[src/rtl/anomaly_pkg.sv]
// Shared constants and helpers for the multi-channel anomaly detector.
package anomaly_pkg;

  localparam int SPIKE = 0;
  localparam int SURGE = 1;
  localparam int DRY   = 2;
  localparam int FLASH = 3;

  localparam logic [1:0] TYPE_PRICE  = 2'b00;
  localparam logic [1:0] TYPE_VOLUME = 2'b01;

  // Event type reported for a set of newly raised bits: flash > surge > dry > spike.
  function automatic logic [1:0] top_priority(input logic [3:0] bits);
    if (bits[FLASH])      return 2'd3;
    else if (bits[SURGE]) return 2'd1;
    else if (bits[DRY])   return 2'd2;
    else                  return 2'd0;
  endfunction

endpackage

[src/rtl/anomaly_ema.sv]
// One exponential moving average with a saturating warm-up counter.
module anomaly_ema #(
  parameter int DW        = 12,
  parameter int AVG_SHIFT = 3,
  parameter int WARMUP    = 8
) (
  input  logic          clk,
  input  logic          rst_n,
  input  logic          upd,
  input  logic [DW-1:0] din,
  output logic [DW-1:0] avg,
  output logic          warm_any,
  output logic          warm_full
);

  localparam int WW = $clog2(WARMUP + 1);

  logic [WW-1:0]        warm;
  logic signed [DW:0]   diff;
  logic signed [DW:0]   step;
  logic [DW-1:0]        avg_next;

  // The stepped average always lies between avg and din, so DW bits suffice.
  always_comb begin
    diff     = $signed({1'b0, din}) - $signed({1'b0, avg});
    step     = diff >>> AVG_SHIFT;
    avg_next = avg + DW'(step);
  end

  always_ff @(posedge clk or negedge rst_n) begin
    if (!rst_n) begin
      avg  <= '0;
      warm <= '0;
    end else if (upd) begin
      avg <= (warm == '0) ? din : avg_next;
      if (warm != WW'(WARMUP)) warm <= warm + 1'b1;
    end
  end

  assign warm_any  = (warm != '0);
  assign warm_full = (warm == WW'(WARMUP));

endmodule

[src/rtl/anomaly_detector_mc.sv]
// Multi-channel price/volume anomaly detector: per-channel EMA baselines,
// four debounced detectors, sticky flags with acknowledge and an event pulse.
module anomaly_detector_mc
  import anomaly_pkg::*;
#(
  parameter int DW        = 12,
  parameter int NCH       = 4,
  parameter int CHW       = $clog2(NCH),
  parameter int AVG_SHIFT = 3,
  parameter int WARMUP    = 8,
  parameter int DEBOUNCE  = 1,
  parameter int DRY_MIN   = 10
) (
  input  logic             clk,
  input  logic             rst_n,
  input  logic             in_valid,
  input  logic [CHW-1:0]   in_ch,
  input  logic [1:0]       in_type,
  input  logic [DW-1:0]    in_data,
  input  logic [DW-1:0]    spike_thresh,
  input  logic [DW-1:0]    flash_thresh,
  input  logic             ack_valid,
  input  logic [CHW-1:0]   ack_ch,
  input  logic [3:0]       ack_mask,
  input  logic [CHW-1:0]   rd_ch,
  output logic [4*NCH-1:0] alert_sticky,
  output logic             alert_any,
  output logic             event_valid,
  output logic [CHW-1:0]   event_ch,
  output logic [1:0]       event_type,
  output logic [DW-1:0]    rd_price_avg,
  output logic [DW-1:0]    rd_vol_avg
);

  localparam int DBW = $clog2(DEBOUNCE + 1);

  logic [DW-1:0]    cur_price [NCH];
  logic [DW-1:0]    price_avg [NCH];
  logic [DW-1:0]    vol_avg   [NCH];
  logic [NCH-1:0]   pwarm_any, pwarm_full, vwarm_any, vwarm_full;
  logic [DBW-1:0]   dbc [NCH][4];

  logic             ch_ok, accept, is_price, is_vol;
  logic [DW-1:0]    sel_cp, sel_pavg, sel_vavg, price_diff;
  logic             sel_pwarm_any, sel_pwarm_full, sel_vwarm_full;
  logic [DBW-1:0]   sel_dbc [4];
  logic [3:0]       sel_sticky, hit, relevant, fire, new_bits;
  logic [4*NCH-1:0] set_vec, clr_vec, sticky_next;

  assign ch_ok    = ({1'b0, in_ch} < (CHW+1)'(NCH));
  assign accept   = in_valid && ch_ok && !in_type[1];
  assign is_price = accept && (in_type == TYPE_PRICE);
  assign is_vol   = accept && (in_type == TYPE_VOLUME);

  for (genvar c = 0; c < NCH; c++) begin : g_ch
    anomaly_ema #(.DW(DW), .AVG_SHIFT(AVG_SHIFT), .WARMUP(WARMUP)) u_price_ema (
      .clk       (clk),
      .rst_n     (rst_n),
      .upd       (is_price && (in_ch == CHW'(c))),
      .din       (in_data),
      .avg       (price_avg[c]),
      .warm_any  (pwarm_any[c]),
      .warm_full (pwarm_full[c])
    );
    anomaly_ema #(.DW(DW), .AVG_SHIFT(AVG_SHIFT), .WARMUP(WARMUP)) u_vol_ema (
      .clk       (clk),
      .rst_n     (rst_n),
      .upd       (is_vol && (in_ch == CHW'(c))),
      .din       (in_data),
      .avg       (vol_avg[c]),
      .warm_any  (vwarm_any[c]),
      .warm_full (vwarm_full[c])
    );
  end

  always_comb begin
    sel_cp         = '0;
    sel_pavg       = '0;
    sel_vavg       = '0;
    sel_pwarm_any  = 1'b0;
    sel_pwarm_full = 1'b0;
    sel_vwarm_full = 1'b0;
    sel_sticky     = '0;
    for (int d = 0; d < 4; d++) sel_dbc[d] = '0;
    for (int c = 0; c < NCH; c++) begin
      if (in_ch == CHW'(c)) begin
        sel_cp         = cur_price[c];
        sel_pavg       = price_avg[c];
        sel_vavg       = vol_avg[c];
        sel_pwarm_any  = pwarm_any[c];
        sel_pwarm_full = pwarm_full[c];
        sel_vwarm_full = vwarm_full[c];
        sel_sticky     = alert_sticky[4*c +: 4];
        for (int d = 0; d < 4; d++) sel_dbc[d] = dbc[c][d];
      end
    end
  end

  always_comb begin
    price_diff      = (in_data >= sel_cp) ? (in_data - sel_cp) : (sel_cp - in_data);
    hit             = '0;
    hit[SPIKE]      = sel_pwarm_any && (price_diff > spike_thresh);
    hit[FLASH]      = sel_pwarm_full && (sel_pavg > in_data) &&
                      ((sel_pavg - in_data) > flash_thresh);
    hit[SURGE]      = sel_vwarm_full && (sel_vavg != '0) &&
                      ({1'b0, in_data} > {sel_vavg, 1'b0});
    hit[DRY]        = sel_vwarm_full && (sel_vavg > DW'(DRY_MIN)) &&
                      (in_data < (sel_vavg >> 2));
    relevant        = '0;
    relevant[SPIKE] = is_price;
    relevant[FLASH] = is_price;
    relevant[SURGE] = is_vol;
    relevant[DRY]   = is_vol;
    // A hit fires when it brings the counter up to (or keeps it at) DEBOUNCE.
    for (int d = 0; d < 4; d++)
      fire[d] = relevant[d] && hit[d] && (sel_dbc[d] >= DBW'(DEBOUNCE - 1));
    new_bits = fire & ~sel_sticky;
  end

  always_comb begin
    set_vec = '0;
    clr_vec = '0;
    for (int c = 0; c < NCH; c++) begin
      if (accept && (in_ch == CHW'(c)))     set_vec[4*c +: 4] = fire;
      if (ack_valid && (ack_ch == CHW'(c))) clr_vec[4*c +: 4] = ack_mask;
    end
    sticky_next = (alert_sticky & ~clr_vec) | set_vec;
  end

  always_ff @(posedge clk or negedge rst_n) begin
    if (!rst_n) begin
      for (int c = 0; c < NCH; c++) begin
        cur_price[c] <= '0;
        for (int d = 0; d < 4; d++) dbc[c][d] <= '0;
      end
      alert_sticky <= '0;
      event_valid  <= 1'b0;
      event_ch     <= '0;
      event_type   <= '0;
    end else begin
      for (int c = 0; c < NCH; c++) begin
        if (accept && (in_ch == CHW'(c))) begin
          if (is_price) cur_price[c] <= in_data;
          for (int d = 0; d < 4; d++) begin
            if (relevant[d]) begin
              if (!hit[d])                              dbc[c][d] <= '0;
              else if (dbc[c][d] != DBW'(DEBOUNCE))     dbc[c][d] <= dbc[c][d] + 1'b1;
            end
          end
        end
      end
      alert_sticky <= sticky_next;
      event_valid  <= |new_bits;
      if (|new_bits) begin
        event_ch   <= in_ch;
        event_type <= top_priority(new_bits);
      end
    end
  end

  assign alert_any = |alert_sticky;

  always_comb begin
    rd_price_avg = '0;
    rd_vol_avg   = '0;
    for (int c = 0; c < NCH; c++) begin
      if (rd_ch == CHW'(c)) begin
        rd_price_avg = price_avg[c];
        rd_vol_avg   = vol_avg[c];
      end
    end
  end

endmodule

[config.mk]
export PLATFORM = asap7
export DESIGN_NAME = anomaly_detector_mc
export DESIGN_NICKNAME = d
export VERILOG_FILES = /design/src/rtl/anomaly_pkg.sv /design/src/rtl/anomaly_ema.sv /design/src/rtl/anomaly_detector_mc.sv
export SDC_FILE = /design/constraint.sdc
export NUM_CORES = 1
export LEC_CHECK = 0
export ABC_CLOCK_PERIOD_IN_PS = 830
export BUFFER_PORTS_ARGS = -buffer_cell BUFx2_ASAP7_75t_R
export CORE_UTILIZATION = 27
export CORNER = BC
export CTS_CLUSTER_SIZE = 40
export DETAILED_ROUTE_END_ITERATION = 8
export REMOVE_ABC_BUFFERS = 1
export SYNTH_ARGS = -nofsm -noshare
export SYNTH_HDL_FRONTEND = slang
export SYNTH_HIERARCHICAL = 1
export SYNTH_MINIMUM_KEEP_SIZE = 0
export SYNTH_SLANG_ARGS = --single-unit
[constraint.sdc]
# times in ps, capacitances in fF
create_clock -name clk -period 830 [get_ports clk]
set_input_delay 166 -clock clk [delete_from_list [all_inputs] [get_ports clk]]
set_output_delay 166 -clock clk [all_outputs]
set_load 10 [all_outputs]
### Yosys cells after proc, flatten, opt, wreduce, memory -nomap -nowiden

Index checks and enable logic that the tools add are counted.

* bitwise operators: 5
* $add $sub $neg: 27
* reduce and logical (&&, ||, !) cells: 62
* magnitude comparators: 7
* mux-type cells: 56
* eq/ne operators: 26

Operators by type and width (number)
* 12-bit two-way mux: 29
* 12-bit by 12-bit subtractor with 13-bit output: 8
* 12-bit adder: 8
* 4-bit two-way mux: 12
* 12-bit greater-than comparator: 3
* 12-bit subtractor: 3
* 4-bit by 1-bit adder with 4-bit output (second input constant): 8
* 4-bit equality test (second input constant): 8
* 4-bit zero test: 8
* 4-bit inequality test (second input constant): 8
* 1-bit logical AND: 30
* 2-bit AND reduction: 12
* 16-bit AND: 1
* 16-bit inverter: 1
* 16-bit OR: 1
* 4-bit nonzero test: 4
* 16-bit OR reduction: 1
* 12-bit by 13-bit greater-than comparator with 1-bit output: 1
* 2-bit equality test (second input constant): 6
* 12-bit >= comparator: 1
* 12-bit by 4-bit greater-than comparator with 1-bit output (second input constant): 1
* 12-bit by 10-bit less-than comparator with 1-bit output: 1
* 1-bit two-way mux: 12
* 12-bit nonzero test: 1
* other kinds (7): 15

* input port bits: 52
* output and inout port bits: 46
* register bits after elaboration: 197
* logic and storage cells: 207

### Depth between registers and ports, before layout

Gate-level depths: netlist of run 1.

* depth in word-level cells: 14
* gate-level depth with buffers: 21
* gate-level depth less buffers: 18

### Hierarchy

Netlist of run 1, hierarchy kept.

By module, submodules not included
* anomaly_ema at g_ch[0].u_price_ema ...: area each 37.310 um^2, cells an instance 300, instances 4
* anomaly_detector_mc: area each 148.658 um^2, cells an instance 1299, instances 1
* anomaly_ema at g_ch[2].u_price_ema ...: area each 35.429 um^2, cells an instance 279, instances 4

### Least setup slack after synthesis of run 1

OpenSTA, ideal clock, no wires.

* path type: in2reg
* from: input in_ch[1]
* to: register event_ch[0]
* setup slack: 219.8 ps
* library setup time: 14.7 ps
* stages on the path: 21
* arrival: 595.5 ps
* cell sequence: BUFx6f > BUFx6f > BUFx12f > BUFx2 > NAND2x1 > OA211x2 > AO21x1 > INVx1 > FAx1 > AND2x2 > AO221x1 > AO31x2 > OA31x2 > OA221x2 > XNOR2x2 > OA211x2 > AND5x1 > AND2x2 > AO211x2 > OA211x2 > AO211x2

* longest elaborated chain between the ends: 12
* elaborated cells on any way between the ends: 58
* those cells by class: 3 x add/sub; 7 x order compare; 3 x eq/ne; 29 x mux; 2 x bitwise; 14 x reduce/logical

Ends and longest elaborated chain
* start: declaration: RTL line anomaly_detector_mc.sv:17 `input logic [CHW-1:0] in_ch,`
* 2-bit zero test: RTL line anomaly_detector_mc.sv:86 `if (in_ch == CHW'(c)) begin`
* 12-bit two-way mux (4 in series): RTL line anomaly_detector_mc.sv:86
* 12-bit subtractor or 12-bit >= comparator (tied branches): RTL line anomaly_detector_mc.sv:100 `price_diff = (in_data >= sel_cp) ? (in_data - sel_cp) : (sel_cp - in_data);`
* 12-bit two-way mux: RTL line anomaly_detector_mc.sv:100
* 12-bit greater-than comparator: RTL line anomaly_detector_mc.sv:102 `hit[SPIKE] = sel_pwarm_any && (price_diff > spike_thresh);`
* 1-bit logical AND: RTL line anomaly_detector_mc.sv:102
* 1-bit logical AND: RTL line anomaly_detector_mc.sv:116 `fire[d] = relevant[d] && hit[d] && (sel_dbc[d] >= DBW'(DEBOUNCE - 1));`
* 4-bit AND *: RTL line anomaly_detector_mc.sv:117 `new_bits = fire & ~sel_sticky;`
* 4-bit OR reduction *: RTL line anomaly_detector_mc.sv:154 `if (|new_bits) begin`
* end signal: assignment: RTL line anomaly_detector_mc.sv:155 `event_ch <= in_ch;`
* end: declaration: RTL line anomaly_detector_mc.sv:29 `output logic [CHW-1:0] event_ch,`

Mark *: on every way between the ends. The rest lies on a longest branch, timed or not.
A chain may end at the register's enable or synchronous reset.

### Worst setup path after layout of run 1

* from: input in_ch[1]
* to: register alert_sticky[0]

* longest elaborated chain between the ends: 12
* elaborated cells on any way between the ends: 22
* those cells by class: 2 x add/sub; 2 x order compare; 3 x eq/ne; 10 x mux; 1 x bitwise; 4 x reduce/logical

Ends and longest elaborated chain
* 2-bit zero test: RTL line anomaly_detector_mc.sv:86, anomaly_detector_mc.sv:124
* 12-bit two-way mux (4 in series): RTL line anomaly_detector_mc.sv:86
* 12-bit subtractor or 12-bit >= comparator (tied branches): RTL line anomaly_detector_mc.sv:100
* 12-bit two-way mux: RTL line anomaly_detector_mc.sv:100
* 12-bit greater-than comparator: RTL line anomaly_detector_mc.sv:102
* 1-bit logical AND: RTL line anomaly_detector_mc.sv:102
* 1-bit logical AND: RTL line anomaly_detector_mc.sv:116
* 4-bit two-way mux *: RTL line anomaly_detector_mc.sv:124 `if (accept && (in_ch == CHW'(c))) set_vec[4*c +: 4] = fire;`
* 16-bit OR *: RTL line anomaly_detector_mc.sv:127 `sticky_next = (alert_sticky & ~clr_vec) | set_vec;`
* net sticky_next[0]: RTL line anomaly_detector_mc.sv:48 `logic [4*NCH-1:0] set_vec, clr_vec, sticky_next;`
* end signal: assignment: RTL line anomaly_detector_mc.sv:152 `alert_sticky <= sticky_next;`
* end: declaration: RTL line anomaly_detector_mc.sv:26 `output logic [4*NCH-1:0] alert_sticky,`

Mark *: on every way through the listed nets, which the timed path passes. The rest lies on a longest branch.

==> results of run 1 <==
-- through the flow --
| stage | utilization, % | cells | instance area [sq um] | hold WS [ps] | setup slack, ps |
|---|---|---|---|---|---|
| 3_5_place_dp | 27.7 | 4092 | 449 | 50.9 | 101 |
| 6_report | 28.2 | 4124 | 458 | 49.8 | 154 |
| 2_1_floorplan | - | 3590 | 428 | 47.6 | 123 |
| 5_1_grt | 28.2 | 4124 | 458 | 51.1 | 139 |
| 4_1_cts | 28.2 | 4124 | 458 | 50.7 | 175 |
| 3_3_place_gp | 27.7 | 4092 | 449 | 50.3 | 108 |
-- power by group --
| group | switching, mW | leakage (nW) | total, mW | internal [mW] |
|---|---|---|---|---|
| clock network | 0.184 | 7.01 | 0.399 | 0.215 |
| registers | 0.268 | 22.3 | 0.756 | 0.488 |
| logic | 2.02 | 244 | 4.03 | 2.01 |
| total | 2.47 | 273 | 5.18 | 2.71 |
-- worst paths after layout --
kind	from	end	depth (start not counted)
worst max-delay path	in_ch[1]	alert_sticky[0]$_DFF_PN0_	14
worst min-delay path	g_ch[2].u_price_ema/warm[0]$_DFFE_PN0P_	g_ch[2].u_price_ema/warm[1]$_DFFE_PN0P_	2
worst max register to register	g_ch[1].u_price_ema/avg[1]$_DFFE_PN0P_	g_ch[1].u_price_ema/avg[10]$_DFFE_PN0P_	16
worst min register to register	g_ch[2].u_price_ema/warm[0]$_DFFE_PN0P_	g_ch[2].u_price_ema/warm[1]$_DFFE_PN0P_	2
max in group asynchronous	rst_n	g_ch[2].u_vol_ema/warm[3]$_DFFE_PN0P_	2
min in group asynchronous	rst_n	g_ch[1].u_price_ema/avg[11]$_DFFE_PN0P_	1
-- tightest hold or removal path: stages (launching register included) --
cell and delay, ps:
DFFASRHQNx1 48, OAI21x1 7, AND2x2 14
-- final cells by class --
type	instances	share of cell area (%)
Clock inverter	13	0.647
Tie cell	197	1.88
Multi-Input combinational cell	2883	72.3
Tap cell	373	2.38
Sequential cell	197	16.3
Clock buffer	19	1.25
Inverter	313	3.00
Timing Repair Buffer	129	2.25
-- cell usage in the layout, fill, tap and decap left out, drive strengths merged, types with 102 or more instances in the layout --
cell type  synthesis  routed
INV              313     319
TIEHI              9     197
AND2             216     216
OAI21            143     143
NOR2             175     175
OA21             102     102
OA211            205     205
OR3              145     145
AO21             307     307
NAND2            257     257
DFFASRHQN        197     197
XNOR2            142     142
AND3             184     184
BUF              213     148
-- flip-flops by register name, indices dropped and copies added, names as in the netlist --
signal and cells:
g_ch.u_price_ema/avg 48, alert_sticky 16, g_ch.u_vol_ema/avg 48, g_ch.u_price_ema/warm 16
event_ch 2, event_valid 1, event_type 2, cur_price 48
g_ch.u_vol_ema/warm 16
-- logic make-up (layout without fill, tap and decap cells) --
logic type	count (synthesis)	after routing	synth area share, %
fa+ha+maj	109	109	3.54
xor+xnor	241	241	8.84
simple gates	1305	1305	28.0
buf+inv	526	474	7.65
compound gates	1228	1228	34.9
other cells	9	197	0.0895
flops	197	197	17.0
-- layer usage --
layer  global-route usage [%]  up-vias  share of wire (%)
M1                          -    13157                  -
M5                       1.26        0                1.7
M6                          0        0                  0
M4                       1.54      119                8.9
M7                          0        -                  0
M2                       18.7    20509                 40
M3                       15.6     1969                 49
==> results by group, run 1 <==
Run status
  • Status: complete, no violations

Critical path
  • Crit-path slowest cell: AO221x1
  • Crit path max-delay family: compound AO/OA/AOI/OAI gates
  • Buf/Inv on CP: 2
  • Startpoint Class: input port
  • CP max stage delay: 82 ps
  • CP Data Arrival Time: 722 ps
  • Flop-to-flop setup slack: 330 ps
  • Worst path cell trace: BUFx3 > INVx3 > AOI211x1 > OR3x1 > AOI22x1 > AND5x1 > AO221x1 > AOI21x1 > OA211x2 > OR5x1 > NOR2x1 > AOI211x1 > NAND2x1 > AO32x1
  • Crit end category: flip-flop
  • Worst Path Max Fanout: 48
  • CP Class: in -> reg
  • Most used cell, CP: AOI211x1
  • Worst path required time: 877 ps

Synthesis
  • Post-Syn Instances: 3615
  • Count leader, synth: INVx1
  • Flops & latches, synth: 197
  • YS warnings: 40
  • Syn avg cell area: 0.122 sq um
  • Top cell type by total area after synthesis: DFFASRHQNx1
  • Ys flop type: DFFASRHQNx1
  • Synth top area share: 17.0%
  • Sequential share of the synthesized area: 17.0%
  • Synth cell types: 54
  • Top cells by count, synth: INVx1 (312), AO21x1 (301), NAND2x1 (257)
  • Mapped Area: 440 sq um
  • Largest cells by area after synthesis: DFFASRHQNx1 (17%), AO21x1 (6.0%), OA211x2 (5.4%)
  • Async S/R FF share, synth: 100%

Routing
  • Detailed Routing Iterations Pass 1: 4
  • WL final: 11.9 mm
  • Final ANT Viol Nets: 0
  • Drt drc: 0
  • Via count: 35754
  • M4 routed WL: 1.06 mm
  • Routed length per instance: 2.88 microns
  • M2 WL: 4.74 mm
  • WL M3: 5.86 mm
  • Drt via density: 8.67
  • Starting DRC count in detailed routing: 883

Clocking
  • Post-CTS Hold Buffers: 0
  • Maximum clock insertion buffer count: 2
  • Clock Latency Late Sink: 73 ps
  • CTS tree: done
  • CTS resizes: 0
  • Sinks on Clock Net: 197
  • Root buffer cell: BUFx8
  • Clock transition at path regs: 13 ps
  • Setup Fix Bufs, Post-CTS: 0
  • TritonCTS Buffers: 17
  • H-tree depth: 4

Final layout
  • Synthesis-to-finish area growth: 4.14%
  • Reg area: 74.7 sq um
  • Final Net Count: 3807
  • Fillers: 7307
  • N_diodes: 0
  • Multi-input logic area: 331 sq um
  • Share of cells above drive strength 1: 33.5%

STA
  • Final min period: 676 ps
  • RSZ-0062 raised after global routing: no
  • Final hold viol count: 0
  • Slew margin rel.: 30.5%
  • Fmax: 1.48 GHz
  • Sum Neg Setup Slack: 0 ps
  • Tightest Pin Transition: 222 ps
  • Period utilization: 81.4%
  • Setup violations, final: 0
  • Max Transition Viols Final: 0
  • Clk_skew: 12.1 ps

Global routing
  • First-pass GRT wire length: 17.4 mm
  • Global route overflow: 0
  • Total GRT Usage: 7.65%
  • Vias in the first global route: 30165
  • Largest net degree at the start of global routing: 84

Floorplan
  • Row count: 149
  • Initial Utilization: 27.1%
  • # IOs: 98
  • Total core area: 1620 sq um
  • Die H: 42.4 microns
  • Die ar.: 1790 sq um
  • Die X: 42.4 microns

Run
  • Maxcap violations: 0

Hold path
  • Tightest Hold Check Type: reg -> reg

Place
  • Post-DP HPWL: 8.94 mm
  • Number of port buffers: 97
  • Placer Congestion: 0.580

Pwr
  • Power density over cell area: 11300 nW/um^2
  • Worst VDD drop: 2.63 mV
  • Total Power: 5.18 mW
  • Static leakage: 273 nW
Note: power is estimated with default switching activity, not from simulation.
==> inputs of run 2 (changes only) <==
ABC_CLOCK_PERIOD_IN_PS = 545   (was 830)
clock period = 545 ps   (was 830 ps; I/O delays follow)
==> run 2 against run 1 <==
Against the previous run: non-clock buffer count grew 102; global-route usage grew 0.16 points; sequential share of layout area down 0.32 points; utilization rose by 0.57 points; clock-buffer cell count grew 2.
==> results by group, run 2 (synthesis results as in run 1) <==
Routing
  • Drt drc: 0 (unchanged)
  • WL final: 12.1 mm (was 11.9 mm)
  • Routed length per instance: 2.85 microns (was 2.88 microns)
  • Starting DRC count in detailed routing: 810 (was 883)
  • Detailed Routing Iterations Pass 1: 5 (was 4)
  • M2 WL: 4.74 mm (about the same)
  • Drt via density: 8.61 (was 8.67)
  • M4 routed WL: 1.02 mm (was 1.06 mm)
  • Final ANT Viol Nets: 0 (unchanged)
  • WL M3: 6.12 mm (was 5.86 mm)
  • Via count: 36370 (was 35754)

Final layout
  • N_diodes: 0 (unchanged)
  • Regs by FF count: cur_price x48, g_ch.u_price_ema/avg x48, g_ch.u_vol_ema/avg x48 (unchanged)
  • Fillers: 7373 (was 7307)
  • Synthesis-to-finish area growth: 6.23% (was 4.14%)
  • Post-Layout Cell Count: 4226 (was 4124)
  • Commonest non-fill, non-tap cell in the layout: INVx1 (unchanged)
  • Fin area: 467 sq um (was 458 sq um)
  • Share of cells above drive strength 1: 35.2% (was 33.5%)
  • Commonest cells after routing, fill and taps aside: INVx1 (312), AO21x1 (301), NAND2x1 (257) (unchanged)
  • Final Net Count: 3909 (was 3807)
  • Final Util: 28.8% (was 28.2%)

Pwr
  • Power density over cell area: 17100 nW/um^2 (was 11300 nW/um^2)
  • Worst VDD drop: 4.32 mV (was 2.63 mV)
  • Static leakage: 282 nW (was 273 nW)

STA
  • Setup violations, final: 0 (unchanged)
  • Clk_skew: 8.19 ps (was 12.1 ps)
  • Period utilization: 88.4%
  • Fmax: 2.07 GHz
  • Sum Neg Setup Slack: 0 ps (unchanged)
  • Final min period: 482 ps
  • Final hold viol count: 0 (unchanged)
  • Slew margin rel.: 40.3% (was 30.5%)
  • RSZ-0062 raised after global routing: no (unchanged)
  • Tightest Pin Transition: 191 ps (was 222 ps)
  • Final worst slack: 62.9 ps (was 154 ps)
  • Max Transition Viols Final: 0 (unchanged)

Floorplan
  • Die H: 42.4 microns (unchanged)
  • Die X: 42.4 microns (unchanged)
  • Initial Utilization: 27.1% (unchanged)
  • Total core area: 1620 sq um (unchanged)
  • Row count: 149 (unchanged)
  • # IOs: 98 (unchanged)
  • Die ar.: 1790 sq um (unchanged)

Clocking
  • CTS tree: done (unchanged)
  • CTS resizes: 0 (unchanged)
  • Post-CTS Hold Buffers: 0 (unchanged)
  • H-tree depth: 4 (unchanged)
  • Clock Latency Late Sink: 68 ps (was 73 ps)
  • Maximum clock insertion buffer count: 2 (unchanged)
  • Sinks on Clock Net: 197 (unchanged)
  • TritonCTS Buffers: 17 (unchanged)
  • Setup Fix Bufs, Post-CTS: 0 (unchanged)
  • Root buffer cell: BUFx8 (unchanged)
  • Clock transition at path regs: 11 ps (was 13 ps)

Critical path
  • Critical path endpoint: g_ch[2].u_price_ema/avg[10]$_DFFE_PN0P_ (was alert_sticky[0]$_DFF_PN0_)
  • Reg2Reg Launch Point: g_ch[2].u_price_ema/avg[1]$_DFFE_PN0P_ (was g_ch[1].u_price_ema/avg[1]$_DFFE_PN0P_)
  • Worst Path Max Fanout: 11 (was 48)
  • Critical Path Source: in_data[1] (was in_ch[1])
  • Crit end category: flip-flop (unchanged)
  • CP Class: in -> reg (unchanged)
  • Startpoint Class: input port (unchanged)
  • Worst R2R Path Depth: 18 (was 16)
  • Worst path required time: 601 ps (was 877 ps)
  • Crit-path slowest cell: OR4x1 (was AO221x1)
  • CP max stage delay: 32 ps (was 82 ps)
  • Worst path cell trace: BUFx2 > BUFx6f > BUFx3 > AO211x2 > AO22x1 > MAJx2 > XNOR2x2 > FAx1 > INVx1 > OR3x1 > AOI21x1 > OR4x1 > AO22x1 > AND3x2 > OA31x2 > AO32x1 > OR4x1 > AO21x1 > OA211x2 (was BUFx3 > INVx3 > AOI211x1 > OR3x1 > AOI22x1 > AND5x1 > AO221x1 > AOI21x1 > OA211x2 > OR5x1 > NOR2x1 > AOI211x1 > NAND2x1 > AO32x1)
  • RR Endpoint: event_ch[0]$_DFFE_PN0P_ (was g_ch[1].u_price_ema/avg[10]$_DFFE_PN0P_)
  • CP Data Arrival Time: 538 ps (was 722 ps)
  • Flop-to-flop setup slack: 66 ps (was 330 ps)

Global routing
  • Global route overflow: 0 (unchanged)
  • Total GRT Usage: 7.81% (was 7.65%)
  • Largest net degree at the start of global routing: 83 (was 84)
  • First-pass GRT wire length: 17.8 mm (was 17.4 mm)
  • Vias in the first global route: 31048 (was 30165)

Place
  • Placer Congestion: 0.588 (was 0.580)
  • Number of port buffers: 97 (unchanged)
  • Cells after DPL: 4194 (was 4092)
  • Post-DP Area: 460 sq um (was 449 sq um)
  • Post-DP HPWL: 9.51 mm (was 8.94 mm)
  • Post-placement worst setup slack: 3.63 ps (was 101 ps)

Hold path
  • Tightest Hold Check Type: reg -> reg (unchanged)

Run status
  • Status: complete, no violations (unchanged)

Run
  • Maxcap violations: 0 (unchanged)
==> run 2: changes by cell type in the layout (fill, tap and decap cells not counted) <==
cell          previous run  this run
CKINVDCx10               1         0
CKINVDCx6p67             4         1
BUFx2                   95        98
BUFx3                   26       103
INVx5                    4         3
BUFx8                    2         1
INVx4                    1         4
BUFx6f                   7        32
==> run 2: power breakdown <==
group          internal [mW]  switching [mW]  total, mW
Combinational           3.14            3.11       6.25
Sequential             0.744           0.408       1.15
Clock                  0.316           0.259      0.575
Total                   4.20            3.78       7.97
==> run 2: area by class of cell <==
type | instances | area, sq um | share of cell area, %
sequential | 197 | 74.7 | 16.0
multi-input combinational | 2883 | 331 | 70.9
clock inverter | 11 | 1.72 | 0.368
tie | 197 | 8.62 | 1.85
inverter | 313 | 13.7 | 2.94
clock buffer | 21 | 5.76 | 1.23
tap | 373 | 10.9 | 2.33
timing repair buffer | 231 | 20.7 | 4.43
==> run 2: metrics by stage <==
step / hold WS [ps] / total power [mW]
floorplan: 47.6 / 6.61
global placement: 49.9 / 7.33
detailed placement: 50.2 / 7.37
CTS: 48.4 / 7.95
global route: 51.7 / 8.25
finish: 50.5 / 7.98
==> run 2: critical path, delay by kind of cell <==
family	cells	cell delay (ps)
AO/OA/AOI/OAI	8	168
XOR/XNOR	1	24
adder cells (fa/ha/maj)	2	56
buffers and inverters	4	79
AND/OR/NAND/NOR	4	95
==> run 2: worst min-delay path by stage <==
stage / startpoint / endpoint / slack [ps] / depth (start not counted)
detailed placement: alert_sticky[3]$_DFF_PN0_ / alert_sticky[3]$_DFF_PN0_ / 50 / 2
floorplan: cur_price[45]$_DFFE_PN0P_ / cur_price[45]$_DFFE_PN0P_ / 48 / 2
CTS: rst_n / g_ch[3].u_price_ema/avg[11]$_DFFE_PN0P_ / 48 / 1
finish: alert_sticky[3]$_DFF_PN0_ / alert_sticky[3]$_DFF_PN0_ / 51 / 2
global placement: alert_sticky[6]$_DFF_PN0_ / alert_sticky[6]$_DFF_PN0_ / 50 / 2
global route: alert_sticky[3]$_DFF_PN0_ / alert_sticky[3]$_DFF_PN0_ / 52 / 2
==> run 2: layer usage <==
| metal | global-route usage (%) | up-vias |
|---|---|---|
| M5 | 1.14 | 2 |
| M2 | 18.6 | 20935 |
| M1 | - | 13362 |
| M4 | 1.59 | 137 |
| M7 | 0 | - |
| M3 | 16.4 | 1934 |
| M6 | 0 | 0 |
==> inputs of run 3 (changes only) <==
ABC_AREA = 1   (was default)
SLEW_MARGIN = 20   (was default)
==> run 3 against run 2 <==
Against the previous run: clock power rose by 5.9%; wire length rose by 0.80%; sequential share of layout area fell by 0.15 points; non-clock buffer count fell by 66; global-route usage rose by 0.19 points; hold slack got worse by 11 ps; final cell count rose by 6.6%; first-iteration DRC count fell by 23%; final area rose by 0.94%; total power rose by 12%; synthesized area rose by 1.3%; critical path type unchanged.
==> results by group, run 3 <==
Synthesis
  • Mapped Area: 445 sq um (was 440 sq um)
  • Sequential share of the synthesized area: 16.8% (was 17.0%)
  • YS warnings: 40 (unchanged)
  • Top cell type by total area after synthesis: DFFASRHQNx1 (unchanged)
  • Syn avg cell area: 0.115 sq um (was 0.122 sq um)
  • Synth cell types: 47 (was 54)
  • Async S/R FF share, synth: 100% (unchanged)
  • Largest cells by area after synthesis: DFFASRHQNx1 (17%), OAI21x1 (13%), NAND2x1 (9.6%) (was DFFASRHQNx1 (17%), AO21x1 (6.0%), OA211x2 (5.4%))
  • Ys flop type: DFFASRHQNx1 (unchanged)
  • Post-Syn Instances: 3883 (was 3615)
  • Synth top area share: 16.8% (was 17.0%)
  • Top cells by count, synth: INVx1 (543), OAI21x1 (512), NAND2x1 (489) (was INVx1 (312), AO21x1 (301), NAND2x1 (257))
  • Flops & latches, synth: 197 (unchanged)
  • Count leader, synth: INVx1 (unchanged)

Pwr
  • Total Power: 8.93 mW (was 7.98 mW)
  • Power density over cell area: 18900 nW/um^2 (was 17100 nW/um^2)
  • Static leakage: 274 nW (was 282 nW)
  • Worst VDD drop: 4.76 mV (was 4.32 mV)

Routing
  • Via count: 34562 (was 36370)
  • Final ANT Viol Nets: 0 (unchanged)
  • Drt via density: 7.67 (was 8.61)
  • Drt drc: 0 (unchanged)
  • Detailed Routing Iterations Pass 1: 7 (was 5)
  • Starting DRC count in detailed routing: 621 (was 810)
  • Routed length per instance: 2.70 microns (was 2.85 microns)
  • WL final: 12.2 mm (was 12.1 mm)

Floorplan
  • Total core area: 1640 sq um (was 1620 sq um)
  • Die H: 42.6 microns (was 42.4 microns)
  • Die X: 42.6 microns (was 42.4 microns)
  • Row count: 150 (was 149)
  • # IOs: 98 (unchanged)
  • Initial Utilization: 27.1% (about the same)
  • Die ar.: 1820 sq um (was 1790 sq um)

Global routing
  • Total GRT Usage: 7.99% (was 7.81%)
  • Largest net degree at the start of global routing: 43 (was 83)
  • Global route overflow: 0 (unchanged)
  • Vias in the first global route: 30491 (was 31048)
  • First-pass GRT wire length: 17.9 mm (was 17.8 mm)

STA
  • Fmax: 2.01 GHz (was 2.07 GHz)
  • RSZ-0062 raised after global routing: no (unchanged)
  • Setup violations, final: 0 (unchanged)
  • Tightest Pin Transition: 154 ps (was 191 ps)
  • Clk_skew: 7.41 ps (was 8.19 ps)
  • WHS: 39.5 ps (was 50.5 ps)
  • Final hold viol count: 0 (unchanged)
  • Final min period: 497 ps (was 482 ps)
  • Max Transition Viols Final: 0 (unchanged)
  • Period utilization: 91.2% (was 88.4%)
  • Slew margin rel.: 52.0% (was 40.3%)

Critical path
  • CP Data Arrival Time: 547 ps (was 538 ps)
  • Worst Path Max Fanout: 14 (was 11)
  • Crit end category: flip-flop (unchanged)
  • Flop-to-flop setup slack: 104 ps (was 66 ps)
  • CP Class: in -> reg (unchanged)
  • Startpoint Class: input port (unchanged)
  • Worst path required time: 594 ps (was 601 ps)

Place
  • Post-DP HPWL: 9.97 mm (was 9.51 mm)
  • Placer Congestion: 0.602 (was 0.588)
  • Number of port buffers: 97 (unchanged)

Final layout
  • Fillers: 7545 (was 7373)
  • Commonest non-fill, non-tap cell in the layout: INVx1 (unchanged)
  • Final Util: 28.7% (was 28.8%)
  • Multi-input logic area: 328 sq um (was 331 sq um)
  • Share of cells above drive strength 1: 22.8% (was 35.2%)
  • Final Net Count: 4186 (was 3909)
  • Reg area: 74.7 sq um (unchanged)
  • Regs by FF count: cur_price x48, g_ch.u_price_ema/avg x48, g_ch.u_vol_ema/avg x48 (unchanged)
  • Synthesis-to-finish area growth: 5.88% (was 6.23%)
  • Commonest cells after routing, fill and taps aside: INVx1 (543), OAI21x1 (512), NAND2x1 (489) (was INVx1 (312), AO21x1 (301), NAND2x1 (257))
  • N_diodes: 0 (unchanged)

Clocking
  • Root buffer cell: BUFx8 (unchanged)
  • Post-CTS Hold Buffers: 0 (unchanged)
  • CTS resizes: 0 (unchanged)
  • TritonCTS Buffers: 17 (unchanged)
  • Clock transition at path regs: 16 ps (was 11 ps)
  • CTS tree: done (unchanged)
  • Sinks on Clock Net: 197 (unchanged)
  • Maximum clock insertion buffer count: 2 (unchanged)
  • Clock Latency Late Sink: 70 ps (was 68 ps)
  • Setup Fix Bufs, Post-CTS: 0 (unchanged)
  • H-tree depth: 4 (unchanged)

Hold path
  • Tightest Hold Check Type: reg -> reg (unchanged)

Run status
  • Status: complete, no violations (unchanged)

Run
  • Maxcap violations: 0 (unchanged)
## run 3: cell count changes after synthesis, moves of 87 or more
cell and delta:
XOR2x2 +99, NAND2x2 +87, XNOR2x2 -119, INVx1 +231, NOR2x1 +233, AND3x1 -134
AOI21x1 +233, OAI21x1 +369, OR3x1 -140, NAND2x1 +232, OA211x2 -194
## run 3: layer usage
metal	wire (microns)	global-route usage, %	up-vias
M5	200	1.19	8
M1	-	-	12844
M6	28	0.0883	0
M7	0	0	-
M2	4610	19.0	19581
M4	1310	1.99	146
M3	6000	16.5	1983
## run 3: cells by family (layout without fill, tap and decap cells)
family,count (synthesis),in the layout,synth area share [%]
simple gates,1361,1361,30.3
flops,197,197,16.8
buf+inv,717,776,9.50
fa+ha+maj,45,45,1.60
compound gates,1331,1331,33.7
other cells,9,197,0.0884
xor+xnor,223,223,8.09
## run 3: per-stage QoR
| step | cell area (sq um) | setup TNS [ps] | std cells | setup WS [ps] |
|---|---|---|---|---|
| finish | 471 | 0 | 4506 | 47.8 |
| global route | 471 | 0 | 4506 | 38.4 |
| CTS | 471 | 0 | 4506 | 61.5 |
| detailed placement | 463 | -40.7 | 4474 | -10.2 |
| global placement | 462 | -2.67 | 4472 | -1.35 |
| floorplan | 437 | 0 | 3933 | 32.9 |
## run 3: worst max-delay path: stages
cell	delay [ps]
BUFx2	29
INVx8	22
NAND2x2	26
OR2x2	26
AOI21x1	18
XOR2x2	34
NAND2x2	17
NOR2x1	18
NAND2x1	14
NOR2x1	13
NOR2x2	32
NAND2x1	13
NAND2x1	22
INVx1	10
OAI21x1	10
NOR2x1	11
NAND2x1	16
NOR3x2	19
NAND2x2	14
NAND2x2	10
NAND3x2	16
NAND2x2	11
OAI21x1	10
## run 3: worst paths after layout
check | cells past startpoint | startpoint | end
worst max register to register | 22 | g_ch[1].u_price_ema/avg[6]$_DFFE_PN0P_ | event_type[0]$_DFFE_PN0P_
max in group asynchronous | 4 | rst_n | cur_price[20]$_DFFE_PN0P_
worst min register to register | 1 | event_type[1]$_DFFE_PN0P_ | event_type[1]$_DFFE_PN0P_
worst min-delay path | 1 | event_type[1]$_DFFE_PN0P_ | event_type[1]$_DFFE_PN0P_
min in group asynchronous | 2 | rst_n | g_ch[3].u_vol_ema/avg[11]$_DFFE_PN0P_
worst max-delay path | 23 | in_ch[1] | event_type[0]$_DFFE_PN0P_
## run 3: layout make-up
type,instances,area share [%]
Sequential cell,197,15.8
Multi-Input combinational cell,2960,69.6
Clock buffer,18,1.18
Clock inverter,14,0.702
Timing Repair Buffer,165,3.05
Tap cell,376,2.33
Inverter,579,5.52
Tie cell,197,1.83
## run 3: report_power, final
group          internal [mW]  switching [mW]  total (mW)
logic                   2.74            4.38        7.12
clock network          0.320           0.289       0.609
registers              0.816           0.385        1.20
